--- config.mk ---
export PLATFORM = ihp-sg13g2
export DESIGN_NAME = adder_16bit
export DESIGN_NICKNAME = d
export VERILOG_FILES = /design/src/rtl/adder_16bit.sv
export SDC_FILE = /design/constraint.sdc
export NUM_CORES = 1
export LEC_CHECK = 0
export BUFFER_PORTS_ARGS = -buffer_cell sg13g2_buf_2
export CORE_MARGIN = 18
export CORE_UTILIZATION = 45
export DETAILED_ROUTE_END_ITERATION = 8
export GPL_ROUTABILITY_DRIVEN = 0
export GPL_TIMING_DRIVEN = 0
export PLACE_DENSITY = 0.78
export SYNTH_ARGS = -nofsm -noshare
export SYNTH_HDL_FRONTEND = slang
export SYNTH_SLANG_ARGS = --single-unit
--- constraint.sdc ---
create_clock -name clk -period 1.6 [get_ports clk]
set_input_delay 0.24 -clock clk [delete_from_list [all_inputs] [get_ports clk]]
set_output_delay 0.24 -clock clk [all_outputs]
set_load 0.01 [all_outputs]
--- src/rtl/adder_16bit.sv ---
// ---------------------------------------------------------------------------
// adder_16bit
//
// Purpose:
//   16-bit two's-complement / unsigned adder used as the processor datapath
//   adder. The sum and the C/V/Z/N flags are purely combinational from A and
//   B. A registered copy of the sum and flags is captured every rising clock
//   edge for downstream control logic. A sticky overflow bit remembers any
//   overflow seen since the last reset.
//
// Build option:
//   ADDER_16_BIT_CLA_EN  defined   -> four 4-bit carry-lookahead groups with a
//                                     second-level lookahead for c4/c8/c12.
//                        undefined -> 16-stage ripple-carry chain.
//   Both builds give bit-identical results; only structure differs.
//
// Ports:
//   clk       in   1   rising-edge clock for the capture registers
//   reset     in   1   synchronous, active-high; clears registered outputs
//   A         in  16   operand A
//   B         in  16   operand B
//   R         out 16   combinational sum, (A + B) mod 2^16
//   C         out  1   combinational carry out of bit 15
//   V         out  1   combinational signed overflow
//   Z         out  1   combinational, R == 0
//   N         out  1   combinational, R[15]
//   R_q       out 16   registered R
//   flags_q   out  4   registered {C, V, Z, N}
//   V_sticky  out  1   registered, set by any sampled V, cleared by reset
// ---------------------------------------------------------------------------
module adder_16bit (
  input  logic        clk,
  input  logic        reset,
  input  logic [15:0] A,
  input  logic [15:0] B,
  output logic [15:0] R,
  output logic        C,
  output logic        V,
  output logic        Z,
  output logic        N,
  output logic [15:0] R_q,
  output logic [3:0]  flags_q,
  output logic        V_sticky
);

  logic [15:0] sumBits;
  logic        carryOut;

`ifdef ADDER_16_BIT_CLA_EN

  logic [15:0] bitGen;
  logic [15:0] bitProp;
  logic [3:0]  groupGen;
  logic [3:0]  groupProp;
  logic [3:0]  groupCarryIn;
  logic        carryIn;

  // The adder has no carry-in port, so the chain starts from zero.
  assign carryIn = 1'b0;
  assign bitGen  = A & B;
  assign bitProp = A ^ B;

  // Each 4-bit group derives its own group generate/propagate and expands its
  // incoming group carry into per-bit carries in parallel.
  for (genvar g = 0; g < 4; g++) begin : gCla
    logic [3:0] p;
    logic [3:0] gn;
    logic       cIn;
    logic       c1;
    logic       c2;
    logic       c3;

    assign p   = bitProp[4*g +: 4];
    assign gn  = bitGen[4*g +: 4];
    assign cIn = groupCarryIn[g];

    assign groupGen[g]  = gn[3] | (p[3] & gn[2]) | (p[3] & p[2] & gn[1])
                        | (p[3] & p[2] & p[1] & gn[0]);
    assign groupProp[g] = &p;

    assign c1 = gn[0] | (p[0] & cIn);
    assign c2 = gn[1] | (p[1] & gn[0]) | (p[1] & p[0] & cIn);
    assign c3 = gn[2] | (p[2] & gn[1]) | (p[2] & p[1] & gn[0])
              | (p[2] & p[1] & p[0] & cIn);

    assign sumBits[4*g +: 4] = p ^ {c3, c2, c1, cIn};
  end

  // Second-level lookahead: every group carry is a flat sum of products of
  // group generate/propagate terms, so c4, c8, c12 and c16 resolve together
  // instead of rippling group to group.
  assign groupCarryIn[0] = carryIn;
  assign groupCarryIn[1] = groupGen[0] | (groupProp[0] & carryIn);
  assign groupCarryIn[2] = groupGen[1] | (groupProp[1] & groupGen[0])
                         | (groupProp[1] & groupProp[0] & carryIn);
  assign groupCarryIn[3] = groupGen[2] | (groupProp[2] & groupGen[1])
                         | (groupProp[2] & groupProp[1] & groupGen[0])
                         | (groupProp[2] & groupProp[1] & groupProp[0] & carryIn);
  assign carryOut        = groupGen[3] | (groupProp[3] & groupGen[2])
                         | (groupProp[3] & groupProp[2] & groupGen[1])
                         | (groupProp[3] & groupProp[2] & groupProp[1] & groupGen[0])
                         | (groupProp[3] & groupProp[2] & groupProp[1]
                            & groupProp[0] & carryIn);

`else

  logic carryChain;

  // Ripple-carry chain: the carry is threaded bit by bit through sixteen full
  // adders. A scalar carry variable keeps the chain free of a self-dependent
  // vector.
  always_comb begin
    sumBits    = '0;
    carryChain = 1'b0;
    for (int i = 0; i < 16; i++) begin
      sumBits[i] = A[i] ^ B[i] ^ carryChain;
      carryChain = (A[i] & B[i]) | (carryChain & (A[i] ^ B[i]));
    end
    carryOut = carryChain;
  end

`endif

  // Flags are pure functions of the sum and operand signs. Overflow means
  // both operands share a sign that the result does not.
  assign R = sumBits;
  assign C = carryOut;
  assign V = (A[15] == B[15]) && (sumBits[15] != A[15]);
  assign Z = ~|sumBits;
  assign N = sumBits[15];

  logic [15:0] R_d;
  logic [3:0]  flags_d;
  logic        vSticky_d;

  assign R_d       = R;
  assign flags_d   = {C, V, Z, N};
  assign vSticky_d = V_sticky | V;

  // Capture registers. Reset is synchronous and takes priority, so an
  // overflow on the same edge as reset does not set the sticky bit.
  always_ff @(posedge clk) begin
    if (reset) begin
      R_q      <= '0;
      flags_q  <= '0;
      V_sticky <= 1'b0;
    end else begin
      R_q      <= R_d;
      flags_q  <= flags_d;
      V_sticky <= vSticky_d;
    end
  end

endmodule

--- ihp-sg13g2_excerpts/config.mk ---
# Some lines of ihp-sg13g2/config.mk
# A value set with ?= is a default, which the design's own settings replace.
export DONT_USE_CELLS += \
sg13g2_lgcp_1 \
sg13g2_sighold \
sg13g2_slgcp_1 \
sg13g2_dfrbp_2
export CORE_MARGIN ?= 17.5
export PLACE_DENSITY ?= 0.65
export MIN_ROUTING_LAYER    ?= Metal2
export MAX_ROUTING_LAYER    ?= Metal5
--- ihp-sg13g2_excerpts/tech.lef ---
# Some lines of ihp-sg13g2/lef/sg13g2_tech.lef
LAYER Metal1
  TYPE ROUTING ;
  DIRECTION HORIZONTAL ;
  PITCH 0.42 ;
  WIDTH 0.16 ;
END Metal1
LAYER Metal2
  TYPE ROUTING ;
  DIRECTION VERTICAL ;
  PITCH 0.48 ;
  WIDTH 0.20 ;
END Metal2
LAYER Metal3
  TYPE ROUTING ;
  DIRECTION HORIZONTAL ;
  PITCH 0.42 ;
  WIDTH 0.20 ;
END Metal3
LAYER Metal4
  TYPE ROUTING ;
  DIRECTION VERTICAL ;
  PITCH 0.48 ;
  WIDTH 0.20 ;
END Metal4
LAYER Metal5
  TYPE ROUTING ;
  DIRECTION HORIZONTAL ;
  PITCH 0.42 ;
  WIDTH 0.20 ;
END Metal5
# Some lines of ihp-sg13g2/lef/sg13g2_stdcell.lef
SITE CoreSite
  CLASS CORE ;
  SIZE 0.48 BY 3.78 ;
END CoreSite
--- ihp-sg13g2_excerpts/setRC.tcl ---
# Some lines of ihp-sg13g2/setRC.tcl
# Resistance in kohm and capacitance in pF, per um of wire. Final timing uses extracted values instead.
set_layer_rc -layer Metal2 -resistance 2.53519E-03 -capacitance 1.69121E-04
set_layer_rc -layer Metal3 -resistance 1.54329E-03 -capacitance 1.82832E-04
set_layer_rc -layer Metal4 -resistance 6.31424E-04 -capacitance 1.66454E-04
set_layer_rc -layer Metal5 -resistance 6.84051E-04 -capacitance 8.57431E-05
set_wire_rc -signal -resistance 2.07259E-03 -capacitance 1.73072E-04
set_wire_rc -clock -resistance 2.48603E-03 -capacitance 1.44812E-04
--- ihp-sg13g2_excerpts/cells.lib ---
/* An excerpt, not the whole library; the values are those that the flow read. It holds, for a
   selection of cell families, the type with the most instances after synthesis of run 1. It also
   covers part of the worst setup path after layout of run 1. Delay tables are given for some arcs
   of that path. The other tables are samples, cut to their first index points. Other cells,
   attributes and tables are omitted. */
/* ihp-sg13g2/lib/sg13g2_stdcell_typ_1p20V_25C.lib */
library (sg13g2_stdcell_typ_1p20V_25C) {
  delay_model : table_lookup;
  capacitive_load_unit (1,pf);
  leakage_power_unit : "1pW";
  time_unit : "1ns";
  voltage_unit : "1V";
  nom_temperature : 25;
  nom_voltage : 1.2;
  operating_conditions (sg13g2_stdcell_typ_1p20V_25C) {
    process : 1;
    temperature : 25;
    voltage : 1.2;
  }
  power_lut_template (POWER_7x7ds1) {
    variable_1 : input_transition_time;
    variable_2 : total_output_net_capacitance;
  }
  lu_table_template (TIMING_DELAY_7x7ds1) {
    variable_1 : input_net_transition;
    variable_2 : total_output_net_capacitance;
  }
  power_lut_template (passive_POWER_7x1ds1) {
    variable_1 : input_transition_time;
  }
  cell (sg13g2_buf_4) {
    area : 14.5152;
    pin (X) {
      direction : "output";
      function : "A";
      timing () {
        related_pin : "A";
        timing_sense : positive_unate;
        timing_type : combinational;
        cell_fall (TIMING_DELAY_7x7ds1) {
          index_1 ("0.0186, 0.0966, 0.174, 0.3294, 0.6408, 1.263, 2.5074");
          index_2 ("0.001, 0.0936, 0.156, 0.2592, 0.432, 0.72, 1.2");
          values ( \
            "0.0624446, 0.126646, 0.162059, 0.219971, 0.3164, 0.47678, 0.744084", \
            "0.0998451, 0.165055, 0.200625, 0.258456, 0.354944, 0.515315, 0.782426", \
            "0.124525, 0.191821, 0.227359, 0.285247, 0.381483, 0.541902, 0.809068", \
            "0.159644, 0.231784, 0.267445, 0.325087, 0.421314, 0.581694, 0.848629", \
            "0.206049, 0.287523, 0.324136, 0.381138, 0.476863, 0.636349, 0.903047", \
            "0.260422, 0.356317, 0.393672, 0.451581, 0.546171, 0.704788, 0.970741", \
            "0.316414, 0.433542, 0.476436, 0.536923, 0.632485, 0.792146, 1.05667" \
          );
        }
      }
    }
    pin (A) {
      direction : "input";
      capacitance : 0.00370215;
      rise_capacitance : 0.0038592;
      fall_capacitance : 0.00354511;
    }
  }
  cell (sg13g2_dfrbpq_1) {
    area : 48.9888;
    cell_leakage_power : 510.516;
    pin (Q) {
      direction : "output";
      function : "IQ";
    }
    pin (CLK) {
      direction : "input";
      capacitance : 0.00276968;
      rise_capacitance : 0.00296935;
      fall_capacitance : 0.00253673;
      internal_power () {
        rise_power (passive_POWER_7x1ds1) {
          index_1 ("0.0186, 0.0966, 0.174");
          values ( \
            "0.0110468, 0.0106605, 0.0106869" \
          );
        }
      }
    }
    pin (D) {
      direction : "input";
      capacitance : 0.00141962;
      rise_capacitance : 0.00140953;
      fall_capacitance : 0.00142972;
    }
    pin (RESET_B) {
      direction : "input";
      capacitance : 0.00508666;
      rise_capacitance : 0.00509659;
      fall_capacitance : 0.00507838;
    }
    ff (IQ,IQN) {
      clear : "RESET_B'";
      clocked_on : "CLK";
      next_state : "D";
    }
  }
  cell (sg13g2_inv_1) {
    area : 5.4432;
    cell_leakage_power : 63.0032;
    pin (Y) {
      direction : "output";
      function : "!(A)";
    }
    pin (A) {
      direction : "input";
      capacitance : 0.00286745;
      rise_capacitance : 0.0029192;
      fall_capacitance : 0.00281571;
    }
  }
  cell (sg13g2_nand2_1) {
    area : 7.2576;
    pin (Y) {
      direction : "output";
      function : "!(A*B)";
      timing () {
        related_pin : "B";
        timing_sense : negative_unate;
        timing_type : combinational;
        cell_fall (TIMING_DELAY_7x7ds1) {
          index_1 ("0.0186, 0.0966, 0.174, 0.3294, 0.6408, 1.263, 2.5074");
          index_2 ("0.001, 0.0234, 0.039, 0.0648, 0.108, 0.18, 0.3");
          values ( \
            "0.0350609, 0.128175, 0.191859, 0.297118, 0.473446, 0.766725, 1.25585", \
            "0.0596944, 0.16506, 0.229528, 0.335047, 0.5114, 0.805367, 1.2942", \
            "0.0739712, 0.196359, 0.264002, 0.370969, 0.547623, 0.84148, 1.33094", \
            "0.0923331, 0.247586, 0.323694, 0.43819, 0.618674, 0.913244, 1.40263", \
            "0.116725, 0.327295, 0.421046, 0.55329, 0.750662, 1.05624, 1.54838", \
            "0.151386, 0.445147, 0.56843, 0.735453, 0.970356, 1.31214, 1.83084", \
            "0.202186, 0.606791, 0.781096, 1.00635, 1.30755, 1.72415, 2.31785" \
          );
        }
      }
    }
    pin (A) {
      direction : "input";
      capacitance : 0.00288593;
      rise_capacitance : 0.00292764;
      fall_capacitance : 0.00284422;
    }
    pin (B) {
      direction : "input";
      capacitance : 0.00297812;
      rise_capacitance : 0.00309603;
      fall_capacitance : 0.0028602;
    }
  }
  cell (sg13g2_nor2_1) {
    area : 7.2576;
    cell_leakage_power : 82.9235;
    pin (Y) {
      direction : "output";
      function : "!(A+B)";
      internal_power () {
        related_pin : "B";
        rise_power (POWER_7x7ds1) {
          index_1 ("0.0186, 0.0966");
          index_2 ("0.001, 0.0234");
          values ( \
            "0.00214703, 0.00254861", \
            "0.00206685, 0.00230515" \
          );
        }
      }
    }
    pin (A) {
      direction : "input";
      capacitance : 0.00304068;
      rise_capacitance : 0.00301218;
      fall_capacitance : 0.00306918;
    }
    pin (B) {
      direction : "input";
      capacitance : 0.00291906;
      rise_capacitance : 0.00299277;
      fall_capacitance : 0.00284534;
    }
  }
}
### Word level (Yosys, flattened, before mapping)

Index checks and enable logic that the tools add are counted.
W data, S select, Z words.

| storage, ports and cells | value |
|---|---|
| bits in registers | 21 |
| latch bits | 0 |
| RAM bits | 0 |
| bits in read-only memories | 0 |
| input port bits | 34 |
| output and inout bits | 41 |
| logic and storage cells | 86 |
| memories | 0 |

| cells by class | value |
|---|---|
| add/subtract/negate cells | 0 |
| $mul | 0 |
| div/mod/pow operators | 0 |
| magnitude comparators | 0 |
| equal/unequal tests | 2 |
| shifts and indexed selects | 0 |
| mux-type cells | 0 |
| bitwise logic cells | 78 |
| reductions and logical operators | 3 |

Operators by type and width:

| operator | count |
|---|---|
| $and A1 B1 Y1 | 31 |
| $xor A1 B1 Y1 | 31 |
| $or A1 B1 Y1 | 16 |
| $reduce_or A16 Y1 | 1 |
| $eq A1 B1 Y1 | 1 |
| $logic_and A1 B1 Y1 | 1 |
| $logic_not A1 Y1 | 1 |
| $ne A1 B1 Y1 | 1 |

### Longest topological paths before layout

Gate-level depths: netlist of run 1.

| depth | value |
|---|---|
| depth in word-level cells | 33 |
| mapped depth | 10 |
| mapped depth without buffers | 9 |

### Least setup slack after synthesis of run 1

OpenSTA, ideal clock, no wires.

| timing path | value |
|---|---|
| path type | input to output |
| from | input port B[3] |
| to | output port Z |
| data arrival time | 1.604 ns |
| required time | 1.360 ns |
| path slack | -0.244 ns |
| stages | 9 |
| path buffers | 0 |
| cells stage by stage | a22oi_1 -> nand4_1 -> nand3_1 -> nand3_1 -> a22oi_1 -> o21ai_1 -> mux2_1 -> nand3_1 -> nor4_1 |

| between the ends | value |
|---|---|
| cells in the longest elaborated chain, start to end | 28 |
| elaborated cells between the ends (all ways) | 41 |
| classes of those cells | bitwise: 39; reduce/logical: 2 |

RTL lines:

| what | RTL line | source |
|---|---|---|
| start, declared | 35 | `input logic [15:0] B,` |
| $xor A1 B1 Y1 | 117 | `carryChain = (A[i] & B[i]) \| (carryChain & (A[i] ^ B[i]));` |
| $and A1 B1 Y1 | 117 |  |
| $or A1 B1 Y1 * | 117 |  |
| $and A1 B1 Y1 * | 117 |  |
| $or A1 B1 Y1 * | 117 |  |
| $and A1 B1 Y1 * | 117 |  |
| $or A1 B1 Y1 * | 117 |  |
| $and A1 B1 Y1 * | 117 |  |
| (+13 left out) | n/a |  |
| $and A1 B1 Y1 * | 117 |  |
| $or A1 B1 Y1 * | 117 |  |
| $and A1 B1 Y1 * | 117 |  |
| $or A1 B1 Y1 * | 117 |  |
| $xor A1 B1 Y1 * | 116 | `sumBits[i] = A[i] ^ B[i] ^ carryChain;` |
| via N | 40 | `output logic N,` |
| $reduce_or A16 Y1 * | 129 | `assign Z = ~\|sumBits;` |
| $logic_not A1 Y1 * | 129 |  |
| end, declared | 39 | `output logic Z,` |

Mark *: on every way through the listed nets, which the timed path passes. The rest lies on a longest branch.

### Worst setup path after layout of run 1

| timing path | value |
|---|---|
| from | input port A[3] |
| to | output port Z |

| between the ends | value |
|---|---|
| cells in the longest elaborated chain, start to end | 28 |
| elaborated cells between the ends (all ways) | 41 |
| classes of those cells | bitwise: 39; reduce/logical: 2 |

RTL lines:

| what | RTL line | source |
|---|---|---|
| start, declared | 34 | `input logic [15:0] A,` |
| $xor A1 B1 Y1 | 116, 117 |  |
| $and A1 B1 Y1 | 117 |  |
| $or A1 B1 Y1 | 117 |  |
| $and A1 B1 Y1 | 117 |  |
| $or A1 B1 Y1 | 117 |  |
| $and A1 B1 Y1 | 117 |  |
| $or A1 B1 Y1 | 117 |  |
| $and A1 B1 Y1 | 117 |  |
| (+12 left out) | n/a |  |
| $or A1 B1 Y1 | 117 |  |
| $and A1 B1 Y1 | 117 |  |
| $or A1 B1 Y1 | 117 |  |
| $and A1 B1 Y1 | 117 |  |
| $or A1 B1 Y1 | 117 |  |
| $xor A1 B1 Y1 | 116 |  |
| $reduce_or A16 Y1 * | 129 |  |
| $logic_not A1 Y1 * | 129 |  |

Every way passes the cells marked *; elsewhere a longest branch is shown, timed or not.

### Cells and area after synthesis of run 1, for the excerpt's cell types

Cells by type:

| cell | count | total area (um^2) |
|---|---|---|
| inv_1 | 21 | 114.3 |
| dfrbpq_1 | 20 | 979.8 |
| nor2_1 | 20 | 145.2 |
| nand2_1 | 16 | 116.1 |
| types not in the excerpt (25) | 130 | 1,436.8 |
| all cells | 207 | 2,792.2 |

### Worst setup path after layout of run 1, arc by arc

Extracted parasitics: loads include the wires, and delays are computed at the effective capacitance, not at the whole load.

| start of the path | value |
|---|---|
| path type | input to output |
| input arrival | 0.2400 ns |

Arc by arc:

| cell | timing arc | edges | input wire delay (ns) | input slew (ns) | load (pF) | arc delay (ns) |
|---|---|---|---|---|---|---|
| buf_16 | A->X | fall->fall | 0.0002 | 0.0005 | 0.0100 | 0.0561 |
| a22oi_1 | A2->Y | fall->rise | 0.0001 | 0.0173 | 0.0078 | 0.1003 |
| nand4_1 | A->Y | rise->fall | 0.0001 | 0.1011 | 0.0119 | 0.1754 |
| nand3_1 | A->Y | fall->rise | 0.0002 | 0.1663 | 0.0034 | 0.0708 |
| nand3_1 | A->Y | rise->fall | 0.0000 | 0.0557 | 0.0043 | 0.0771 |
| buf_4 | A->X | fall->fall | 0.0000 | 0.0647 | 0.0185 | 0.0966 |
| buf_2 | A->X | fall->fall | 0.0004 | 0.0297 | 0.0134 | 0.0828 |
| mux2_2 | S->X | fall->rise | 0.0001 | 0.0328 | 0.0114 | 0.1512 |
| nand2_1 | B->Y | rise->fall | 0.0002 | 0.0435 | 0.0162 | 0.1086 |
| nor3_2 | A->Y | fall->rise | 0.0003 | 0.1190 | 0.0054 | 0.1194 |
| nand4_1 | B->Y | rise->fall | 0.0000 | 0.0844 | 0.0075 | 0.1462 |
| buf_1 | A->X | fall->fall | 0.0000 | 0.1316 | 0.0067 | 0.1091 |
| nor4_2 | D->Y | fall->rise | 0.0000 | 0.0334 | 0.0060 | 0.0973 |
| buf_2 | A->X | rise->rise | 0.0001 | 0.1209 | 0.0149 | 0.1227 |

| end of the path | value |
|---|---|
| data arrival time | 1.7559 ns |
| required time | 1.3600 ns |
| path slack | -0.3959 ns |

==> impl_metrics.json, run 1 <==
{
  "status": "finished, violations left",
  "violations": "setup timing",
  "ys_warn_count": 1,
  "drv_fanout": 0,
  "ys_types": 29,
  "area_growth_pct": 58.7,
  "cts_hold_buf": 0,
  "crit_family": "simple AND/OR/NAND/NOR gates",
  "wire_per_inst_um": 20.9,
  "hold_viol": 0,
  "synth-seq-cells": 20,
  "die_h_um": 115,
  "yosysMostFrequentCell": "inv_1",
  "synth_top_cell_area_share": 0.351,
  "syn_avg_cell_area_sq_um": 13.5,
  "die_area_sq_um": 13200,
  "crit_arrival_ns": 1.76,
  "rsz0062_at_grt": "true",
  "critical_path_required_ns": 1.36,
  "initial_core_util": 0.472,
  "layout_min_cycle_time_ns": 2.00,
  "cp-start-kind": "primary input",
  "end_kind": "primary output",
  "die_x_um": 115,
  "globalRouteTotalUtil": 0.0703,
  "antenna_found_initial": 0,
  "ys_seq_area_frac": 0.351,
  "cts_tree": "done",
  "drv_slew": 0,
  "clock_latency_ns": 0.18,
  "via_per_inst": 5.34,
  "p_leak_nw": 123,
  "numPlacedInstances": 301,
  "wl_metal2_mm": 4.03,
  "io_buffers": 73,
  "final_nets": 386,
  "core_area_sq_um": 5910,
  "slew_headroom": 0.921,
  "clockBufferDepth": 2,
  "drt-total-wl_mm": 7.33,
  "route.metal3.wl_mm": 2.81,
  "drive_above_1_share": 0.309,
  "setup_viol": 16,
  "grt_first_pass_wirelength_mm": 10.3,
  "tap_cells": 0,
  "diodes": 0,
  "fin_crit_sh": 1.25,
  "num_rows": 20,
  "cpPeakStageDelay_ns": 0.18,
  "drc": 0,
  "ys_top_cells_by_area": "dfrbpq_1 35%, xnor2_1 9.9%, xor2_1 6.2%",
  "first_pass_iters": 4,
  "worstHoldPathType": "primary input to register",
  "grt_max_degree": 9,
  "synth_top_cell_by_area": "dfrbpq_1",
  "clockRootBuffer": "buf_4",
  "yosys-top-cells-count": "21 x inv_1, 20 x dfrbpq_1, 20 x nor2_1",
  "final.setup.worst_slack_ns": -0.396,
  "worstMarginPinSlew_ns": 0.199,
  "clock_skew_ns": 0,
  "ys.flop_type": "dfrbpq_1",
  "fin_cells": 350,
  "syn_area_sq_um": 2790,
  "multiInputGateArea_sq_um": 1720,
  "io_pins": 75,
  "crit_path_cell_trace": "buf_16 > a22oi_1 > nand4_1 > nand3_1 > nand3_1 > buf_4 > buf_2 > mux2_2 > nand2_1 > nor3_2 > nand4_1 > buf_1 > nor4_2 > buf_2",
  "synthCells": 207,
  "hpwl_mm": 5.12,
  "path_clk_slew_ns": 0.04,
  "final_antenna_net_count": 0,
  "overflow": 0,
  "crit_slowest_cell": "nand4_1",
  "htreeDepth": 2,
  "vias": 1868,
  "path_class": "primary input to primary output",
  "setup_tns_ns": -2.97,
  "cts_inserted_buffers": 5,
  "fill_cells": 304,
  "clock-sinks": 20,
  "clock.fmax_mhz": 501,
  "seqCellArea_sq_um": 980,
  "dr.first_iter.drc_count": 123,
  "crit_fanout": 4,
  "powerDensity_nw_per_um2": 348,
  "metal4_length_um": 484,
  "highest_layer": "Metal4",
  "grt_pass1_vias": 1758,
  "cp_num_buf_inv": 5,
  "vdd_drop_max_mv": 1.75,
  "cap_violations": 0
}
-- placed cells by master (no fill, tap or decap), types with 7 or more instances in the layout --
cell type and count:
and2_1 11, or2_1 7, a21oi_1 12, xnor2_1 19, inv_1 19, nand3_1 9, tiehi 20, nand2_1 15
buf_2 76, xor2_1 12, buf_1 35, dfrbpq_1 20, o21ai_1 16, buf_16 7, nor2_1 19
-- power breakdown --
part | switching [W] | total (W) | internal, W
clock | 0.0000964 | 0.000211 | 0.000115
sequential | 0.00000773 | 0.000753 | 0.000745
combinational | 0.000283 | 0.000579 | 0.000296
total | 0.000387 | 0.00154 | 0.00116
-- flip-flops by register name, indices dropped and copies added, names as in the netlist --
name,flops
R_q,15
V_sticky,1
flags_q,4
-- layout make-up --
cell class | instances | share of cell area
clock buffer | 5 | 0.0164
tie | 20 | 0.0327
inverter | 21 | 0.0266
timing repair buffer | 119 | 0.297
multi-input combinational | 160 | 0.389
sequential | 20 | 0.221
buffer | 5 | 0.0172
-- metrics by stage --
step	setup WS, ns	hold slack, ns	area [sq um]	util	power (W)
final	-0.396	0.294	4430	0.749	0.00154
after global routing	-0.537	0.303	4430	0.749	0.00163
after global placement	-0.538	0.280	3640	0.616	0.00119
after detailed placement	-0.592	0.293	3660	0.618	0.00120
after CTS	-0.286	0.267	4280	0.724	0.00150
after floorplan	-0.131	0.295	2980	-	0.00100
-- worst reg2reg max path, delay by kind of cell, from the launching register on --
family                 cells  stage delay [ns]
buffers and inverters      1             0.04
AOI/OAI and AO/OA          1             0.06
DFF                        1             0.19
-- final timing paths --
kind / startpoint / endpoint / slack (ns) / depth (start not counted)
max reg2reg: V_sticky / V_sticky / 1.19 / 2
min reg2reg: V_sticky / V_sticky / 0.31 / 2
min: reset / V_sticky / 0.29 / 3
max: A[3] / Z / -0.40 / 14
-- per-layer routing --
| metal | global-route usage | vias to the layer above |
|---|---|---|
| Metal1 | - | 978 |
| Metal2 | 0.186 | 821 |
| Metal3 | 0.103 | 69 |
| Metal4 | 0.00258 | 0 |
| Metal5 | 0 | - |
-- cell families after synthesis --
group | Yosys count | share of synthesized area
and+or+nand+nor | 84 | 0.260
DFF | 20 | 0.351
buffers and inverters | 26 | 0.0546
other | 1 | 0.00260
xor gates and xnor gates | 31 | 0.161
AOI/OAI and AO/OA | 42 | 0.151
muxes | 3 | 0.0201
-- repair_timing --
item                       CTS  global route
resized for setup           28            13
setup endpoints to repair   18            21
setup buffers               39            12
cloned                       0             0
pin swaps                   20            15
No activity file was read; power rests on OpenSTA's default activity.
==> run 2, diff against run 1 <==
--- a/config.mk
+++ b/config.mk
@@ -7,11 +7,10 @@
 export LEC_CHECK = 0
 export BUFFER_PORTS_ARGS = -buffer_cell sg13g2_buf_2
 export CORE_MARGIN = 18
-export CORE_UTILIZATION = 45
+export CORE_UTILIZATION = 30
 export DETAILED_ROUTE_END_ITERATION = 8
 export GPL_ROUTABILITY_DRIVEN = 0
 export GPL_TIMING_DRIVEN = 0
-export PLACE_DENSITY = 0.78
 export SYNTH_ARGS = -nofsm -noshare
 export SYNTH_HDL_FRONTEND = slang
 export SYNTH_SLANG_ARGS = --single-unit
==> constraint.sdc (replaced) <==
create_clock -name clk -period 2 [get_ports clk]
set_input_delay 0.3 -clock clk [delete_from_list [all_inputs] [get_ports clk]]
set_output_delay 0.3 -clock clk [all_outputs]
set_load 0.01 [all_outputs]
==> run 2 against run 1 <==
Net effect: the run still ends with setup timing unresolved; setup slack improved by 0.29 ns; cell count increased by 4.3%; die area increased by 33%.
==> impl_metrics.json, run 2 (synthesis gave the netlist of run 1 again) <==
{
  "status": "finished, violations left",
  "violations": "setup timing",
  "path_clk_slew_ns": 0.04,
  "p_leak_nw": 308,
  "first_pass_iters": 4,
  "highest_layer": "Metal4",
  "multiInputGateArea_sq_um": 1730,
  "final_antenna_net_count": 0,
  "hold_ws_ns": 0.302,
  "drive_above_1_share": 0.288,
  "num_rows": 25,
  "tap_cells": 0,
  "crit_start": "B[3]",
  "setup_viol": 5,
  "core_area_sq_um": 9070,
  "hold_viol": 0,
  "route.metal3.wl_mm": 2.88,
  "fin_crit_sh": 1.05,
  "overflow": 0,
  "p_sw_frac": 0.254,
  "p_total_w": 0.00124,
  "crit_fanout": 4,
  "fill_cells": 577,
  "path_class": "primary input to primary output",
  "worstMarginPinSlew_ns": 0.215,
  "globalRouteTotalUtil": 0.0592,
  "grt_first_pass_wirelength_mm": 11.4,
  "worstHoldPathType": "register to register",
  "die_x_um": 132,
  "wire_per_inst_um": 20.9,
  "rsz0062_at_grt": "true",
  "cts_hold_buf": 0,
  "clock_skew_ns": 0,
  "vias": 1861,
  "hpwl_mm": 5.57,
  "drt-total-wl_mm": 7.63,
  "grt_max_degree": 9,
  "die_area_sq_um": 17500,
  "slew_headroom": 0.914,
  "cts_inserted_buffers": 5,
  "via_per_inst": 5.10,
  "dr.first_iter.drc_count": 103,
  "wl_metal2_mm": 4.49,
  "final_cell_mix": "68 x buf_2, 55 x buf_1, 20 x dfrbpq_1, 20 x tiehi, 20 x nor2_1",
  "pwr-share-clk": 0.137,
  "largestRegisters": "R_q x15, flags_q x4, V_sticky x1",
  "clock-sinks": 20,
  "intPower_w": 0.000927,
  "powerDensity_nw_per_um2": 275,
  "clock.fmax_mhz": 475,
  "initial_core_util": 0.308,
  "seqCellArea_sq_um": 980,
  "clockRootBuffer": "buf_4",
  "diodes": 0,
  "top_register": "R_q",
  "cp-start-kind": "primary input",
  "final.setup.worst_slack_ns": -0.107,
  "io_pins": 75,
  "drc": 0,
  "switchingPower_w": 0.000315,
  "grt_pass1_vias": 1864,
  "cap_violations": 0,
  "drv_slew": 0,
  "antenna_found_initial": 0,
  "holdCritStartpoint": "V_sticky",
  "io_buffers": 73,
  "clock_latency_ns": 0.18,
  "layout_min_cycle_time_ns": 2.11,
  "final_common_cell": "buf_2",
  "clockBufferDepth": 2,
  "end_kind": "primary output",
  "final_nets": 401,
  "critical_path_required_ns": 1.70,
  "power_frac_comb": 0.378,
  "metal4_length_um": 263,
  "area_growth_pct": 61.9,
  "pwr-share-seq": 0.485,
  "reg2reg_from": "V_sticky",
  "vdd_drop_max_mv": 3.45,
  "pre_cts_ws_ns": -0.332,
  "drv_fanout": 0,
  "largest_reg_flops": 15,
  "die_h_um": 132,
  "crit_arrival_ns": 1.81,
  "htreeDepth": 2,
  "cts_tree": "done"
}
-- run 2: power groups by stage --
stage	combinational (W)	clock (W)	sequential [W]
floorplan	0.000177	0	0.000618
global placement	0.000347	0	0.000608
detailed placement	0.000354	0	0.000608
CTS	0.000461	0.000177	0.000602
global route	0.000519	0.000196	0.000604
finish	0.000470	0.000170	0.000602
-- run 2: layout make-up --
| class | instances | share of cell area |
|---|---|---|
| tie | 20 | 0.0321 |
| buffer | 4 | 0.00803 |
| inverter | 21 | 0.0261 |
| sequential | 20 | 0.217 |
| multi-input combinational | 160 | 0.383 |
| timing repair buffer | 135 | 0.318 |
| clock buffer | 5 | 0.0161 |
-- run 2: what timing repair did --
action | 4_1_cts | 5_1_grt
resized for setup | 31 | 17
pin swaps | 27 | 25
setup buffers | 63 | 17
endpoints found under the setup margin | 9 | 13
-- run 2: worst max-delay path, cell delays in order --
cell and delay (ns):
buf_16 0.06, a22oi_1 0.11, and4_1 0.18, a221oi_1 0.05
o21ai_1 0.18, buf_1 0.11, a21oi_1 0.08, xnor2_1 0.18
nor3_2 0.12, nand4_1 0.16, nor4_1 0.16, buf_2 0.13
-- run 2: path summary, 6_finish.rpt --
kind               to  slack [ns]  depth (start not counted)
max                 Z       -0.11                         12
min reg2reg  V_sticky        0.30                          2
max reg2reg  V_sticky        1.59                          2
min          V_sticky        0.30                          2
-- run 2: metrics by stage --
stage	instance area (sq um)	TNS (ns)	utilization	std cells
6_report	4520	-0.196	0.498	365
3_5_place_dp	3610	-1.94	0.398	301
2_1_floorplan	2930	0	-	226
5_1_grt	4520	-1.29	0.498	365
3_3_place_gp	3590	-1.50	0.396	299
4_1_cts	4430	-0.0620	0.488	367
-- run 2: routing by layer --
layer,up-vias,global-route usage
Metal1,1014,-
Metal2,805,0.166
Metal3,42,0.0805
Metal4,0,0.00163
Metal5,-,0
==> run 3, diff against run 2 <==
--- a/config.mk
+++ b/config.mk
@@ -9,8 +9,8 @@
 export CORE_MARGIN = 18
 export CORE_UTILIZATION = 30
 export DETAILED_ROUTE_END_ITERATION = 8
-export GPL_ROUTABILITY_DRIVEN = 0
 export GPL_TIMING_DRIVEN = 0
+export SKIP_CTS_REPAIR_TIMING = 1
 export SYNTH_ARGS = -nofsm -noshare
 export SYNTH_HDL_FRONTEND = slang
 export SYNTH_SLANG_ARGS = --single-unit
==> run 3 against run 2 <==
Net effect: the run still ends with setup timing unresolved; flip-flop and latch count is the same; critical path depth unchanged; via count fell by 8.6%; sequential share of layout area rose by 1.2 points; clock power hardly changed; critical endpoint unchanged; power is 4.1% lower.
==> impl_metrics.json, run 3 (synthesis gave the netlist of run 1 again) <==
{
  "hpwl_mm": 5.57,
  "drive_above_1_share": 0.277,
  "core_area_sq_um": 9070,
  "worstReg2RegEnd": "V_sticky",
  "routabilityCongestion": 0.519,
  "violations": "setup timing",
  "p_leak_nw": 324,
  "numPlacedInstances": 301,
  "fin_crit_sh": 1.07,
  "initial_core_util": 0.308,
  "seqCellArea_sq_um": 980,
  "crit_fanout": 5,
  "vdd_drop_max_mv": 2.55,
  "final_nets": 368,
  "cap_violations": 0,
  "crit_arrival_ns": 1.83,
  "powerDensity_nw_per_um2": 278,
  "globalRouteTotalUtil": 0.0499,
  "io_pins": 75,
  "drv_slew": 0,
  "area_growth_pct": 53.5,
  "drv_fanout": 0,
  "r2r_cells": 2,
  "vias": 1701,
  "clockRootBuffer": "buf_4",
  "setup_tns_ns": -0.378,
  "highest_layer": "Metal4",
  "cp-endpoint": "Z",
  "first_pass_iters": 4,
  "top_register": "R_q",
  "tap_cells": 0,
  "cts_inserted_buffers": 5,
  "multiInputGateArea_sq_um": 1690,
  "hold_viol": 0,
  "reg2reg_from": "V_sticky",
  "layout_min_cycle_time_ns": 2.13,
  "cts_tree": "done",
  "critical_path_required_ns": 1.70,
  "rsz0062_at_grt": "true",
  "wl_metal2_mm": 4.08,
  "path_clk_slew_ns": 0.04,
  "die_h_um": 132,
  "slew_headroom": 0.914,
  "status": "finished, violations left",
  "grt_pass1_vias": 1665,
  "grt_max_degree": 9,
  "io_buffers": 73,
  "final_cell_area_sq_um": 4290,
  "grt_first_pass_wirelength_mm": 9.71,
  "final_common_cell": "buf_2",
  "worstMarginPinSlew_ns": 0.215,
  "clock.fmax_mhz": 469,
  "drc": 0,
  "clock_skew_ns": 0,
  "clock_latency_ns": 0.18,
  "clock-sinks": 20,
  "final_antenna_net_count": 0,
  "die_area_sq_um": 17500,
  "diodes": 0,
  "wire_per_inst_um": 21.0,
  "route.metal3.wl_mm": 2.84,
  "crit_start": "B[5]",
  "path_class": "primary input to primary output",
  "die_x_um": 132,
  "end_kind": "primary output",
  "final.setup.worst_slack_ns": -0.131,
  "overflow": 0,
  "final_cell_mix": "64 x buf_2, 28 x buf_1",
  "antenna_found_initial": 0,
  "htreeDepth": 2,
  "setup_viol": 5,
  "cp-start-kind": "primary input",
  "dr.first_iter.drc_count": 43,
  "hold_ws_ns": 0.302,
  "largest_reg_flops": 15,
  "drt-total-wl_mm": 6.98,
  "largestRegisters": "R_q x15, flags_q x4, V_sticky x1",
  "via_per_inst": 5.12,
  "fin_cells": 332,
  "metal4_length_um": 55,
  "dpl_cell_area_sq_um": 3610,
  "clockBufferDepth": 2,
  "worstHoldPathType": "register to register",
  "reg2reg_slack_ns": 1.59,
  "num_rows": 25,
  "fill_cells": 577
}
[run 3: cell count changes in the layout (fill, tap and decap cells not counted), moves of 3 or more]
| cell | delta |
|---|---|
| a21oi_1 | +4 |
| a21oi_2 | -4 |
| buf_1 | -27 |
| buf_16 | +3 |
| buf_2 | -4 |
| buf_8 | -3 |
[run 3: worst min-delay path by stage]
stage | cells past startpoint | to | slack (ns) | from
floorplan | 2 | V_sticky | 0.30 | V_sticky
global placement | 2 | V_sticky | 0.28 | V_sticky
detailed placement | 2 | V_sticky | 0.29 | V_sticky
CTS | 2 | V_sticky | 0.30 | V_sticky
global route | 3 | V_sticky | 0.32 | reset
finish | 2 | V_sticky | 0.30 | V_sticky
[run 3: area by class of cell]
type,count,share of cell area
Multi-Input combinational cell,160,0.395
Timing Repair Buffer,101,0.281
Sequential cell,20,0.229
Tie cell,20,0.0339
Inverter,21,0.0271
Buffer,5,0.0174
Clock buffer,5,0.0169
[run 3: metal layers]
metal / track usage / up-vias
Metal1: - / 945
Metal2: 0.130 / 738
Metal3: 0.0765 / 18
Metal4: 0 / 0
Metal5: 0 / -
[run 3: metrics by stage]
stage / setup slack [ns] / utilization / total power, W
6_report: -0.131 / 0.472 / 0.00119
5_1_grt: -0.287 / 0.472 / 0.00126
4_1_cts: -0.330 / 0.406 / 0.00113
3_5_place_dp: -0.332 / 0.398 / 0.000962
3_3_place_gp: -0.299 / 0.396 / 0.000955
2_1_floorplan: 0.0356 / - / 0.000795
[run 3: power breakdown]
| group | total, W | switching, W | internal [W] |
|---|---|---|---|
| registers | 0.000602 | 0.00000619 | 0.000596 |
| logic | 0.000419 | 0.000208 | 0.000211 |
| clock network | 0.000170 | 0.0000782 | 0.0000916 |
[run 3: worst max-delay path, stage by stage]
cell,delay (ns)
buf_16,0.06
xnor2_1,0.13
nor4_2,0.16
nand3_1,0.10
nand3_1,0.06
buf_4,0.10
a22oi_1,0.07
o21ai_1,0.21
xnor2_1,0.19
nand4_1,0.16
nor4_1,0.16
buf_2,0.13
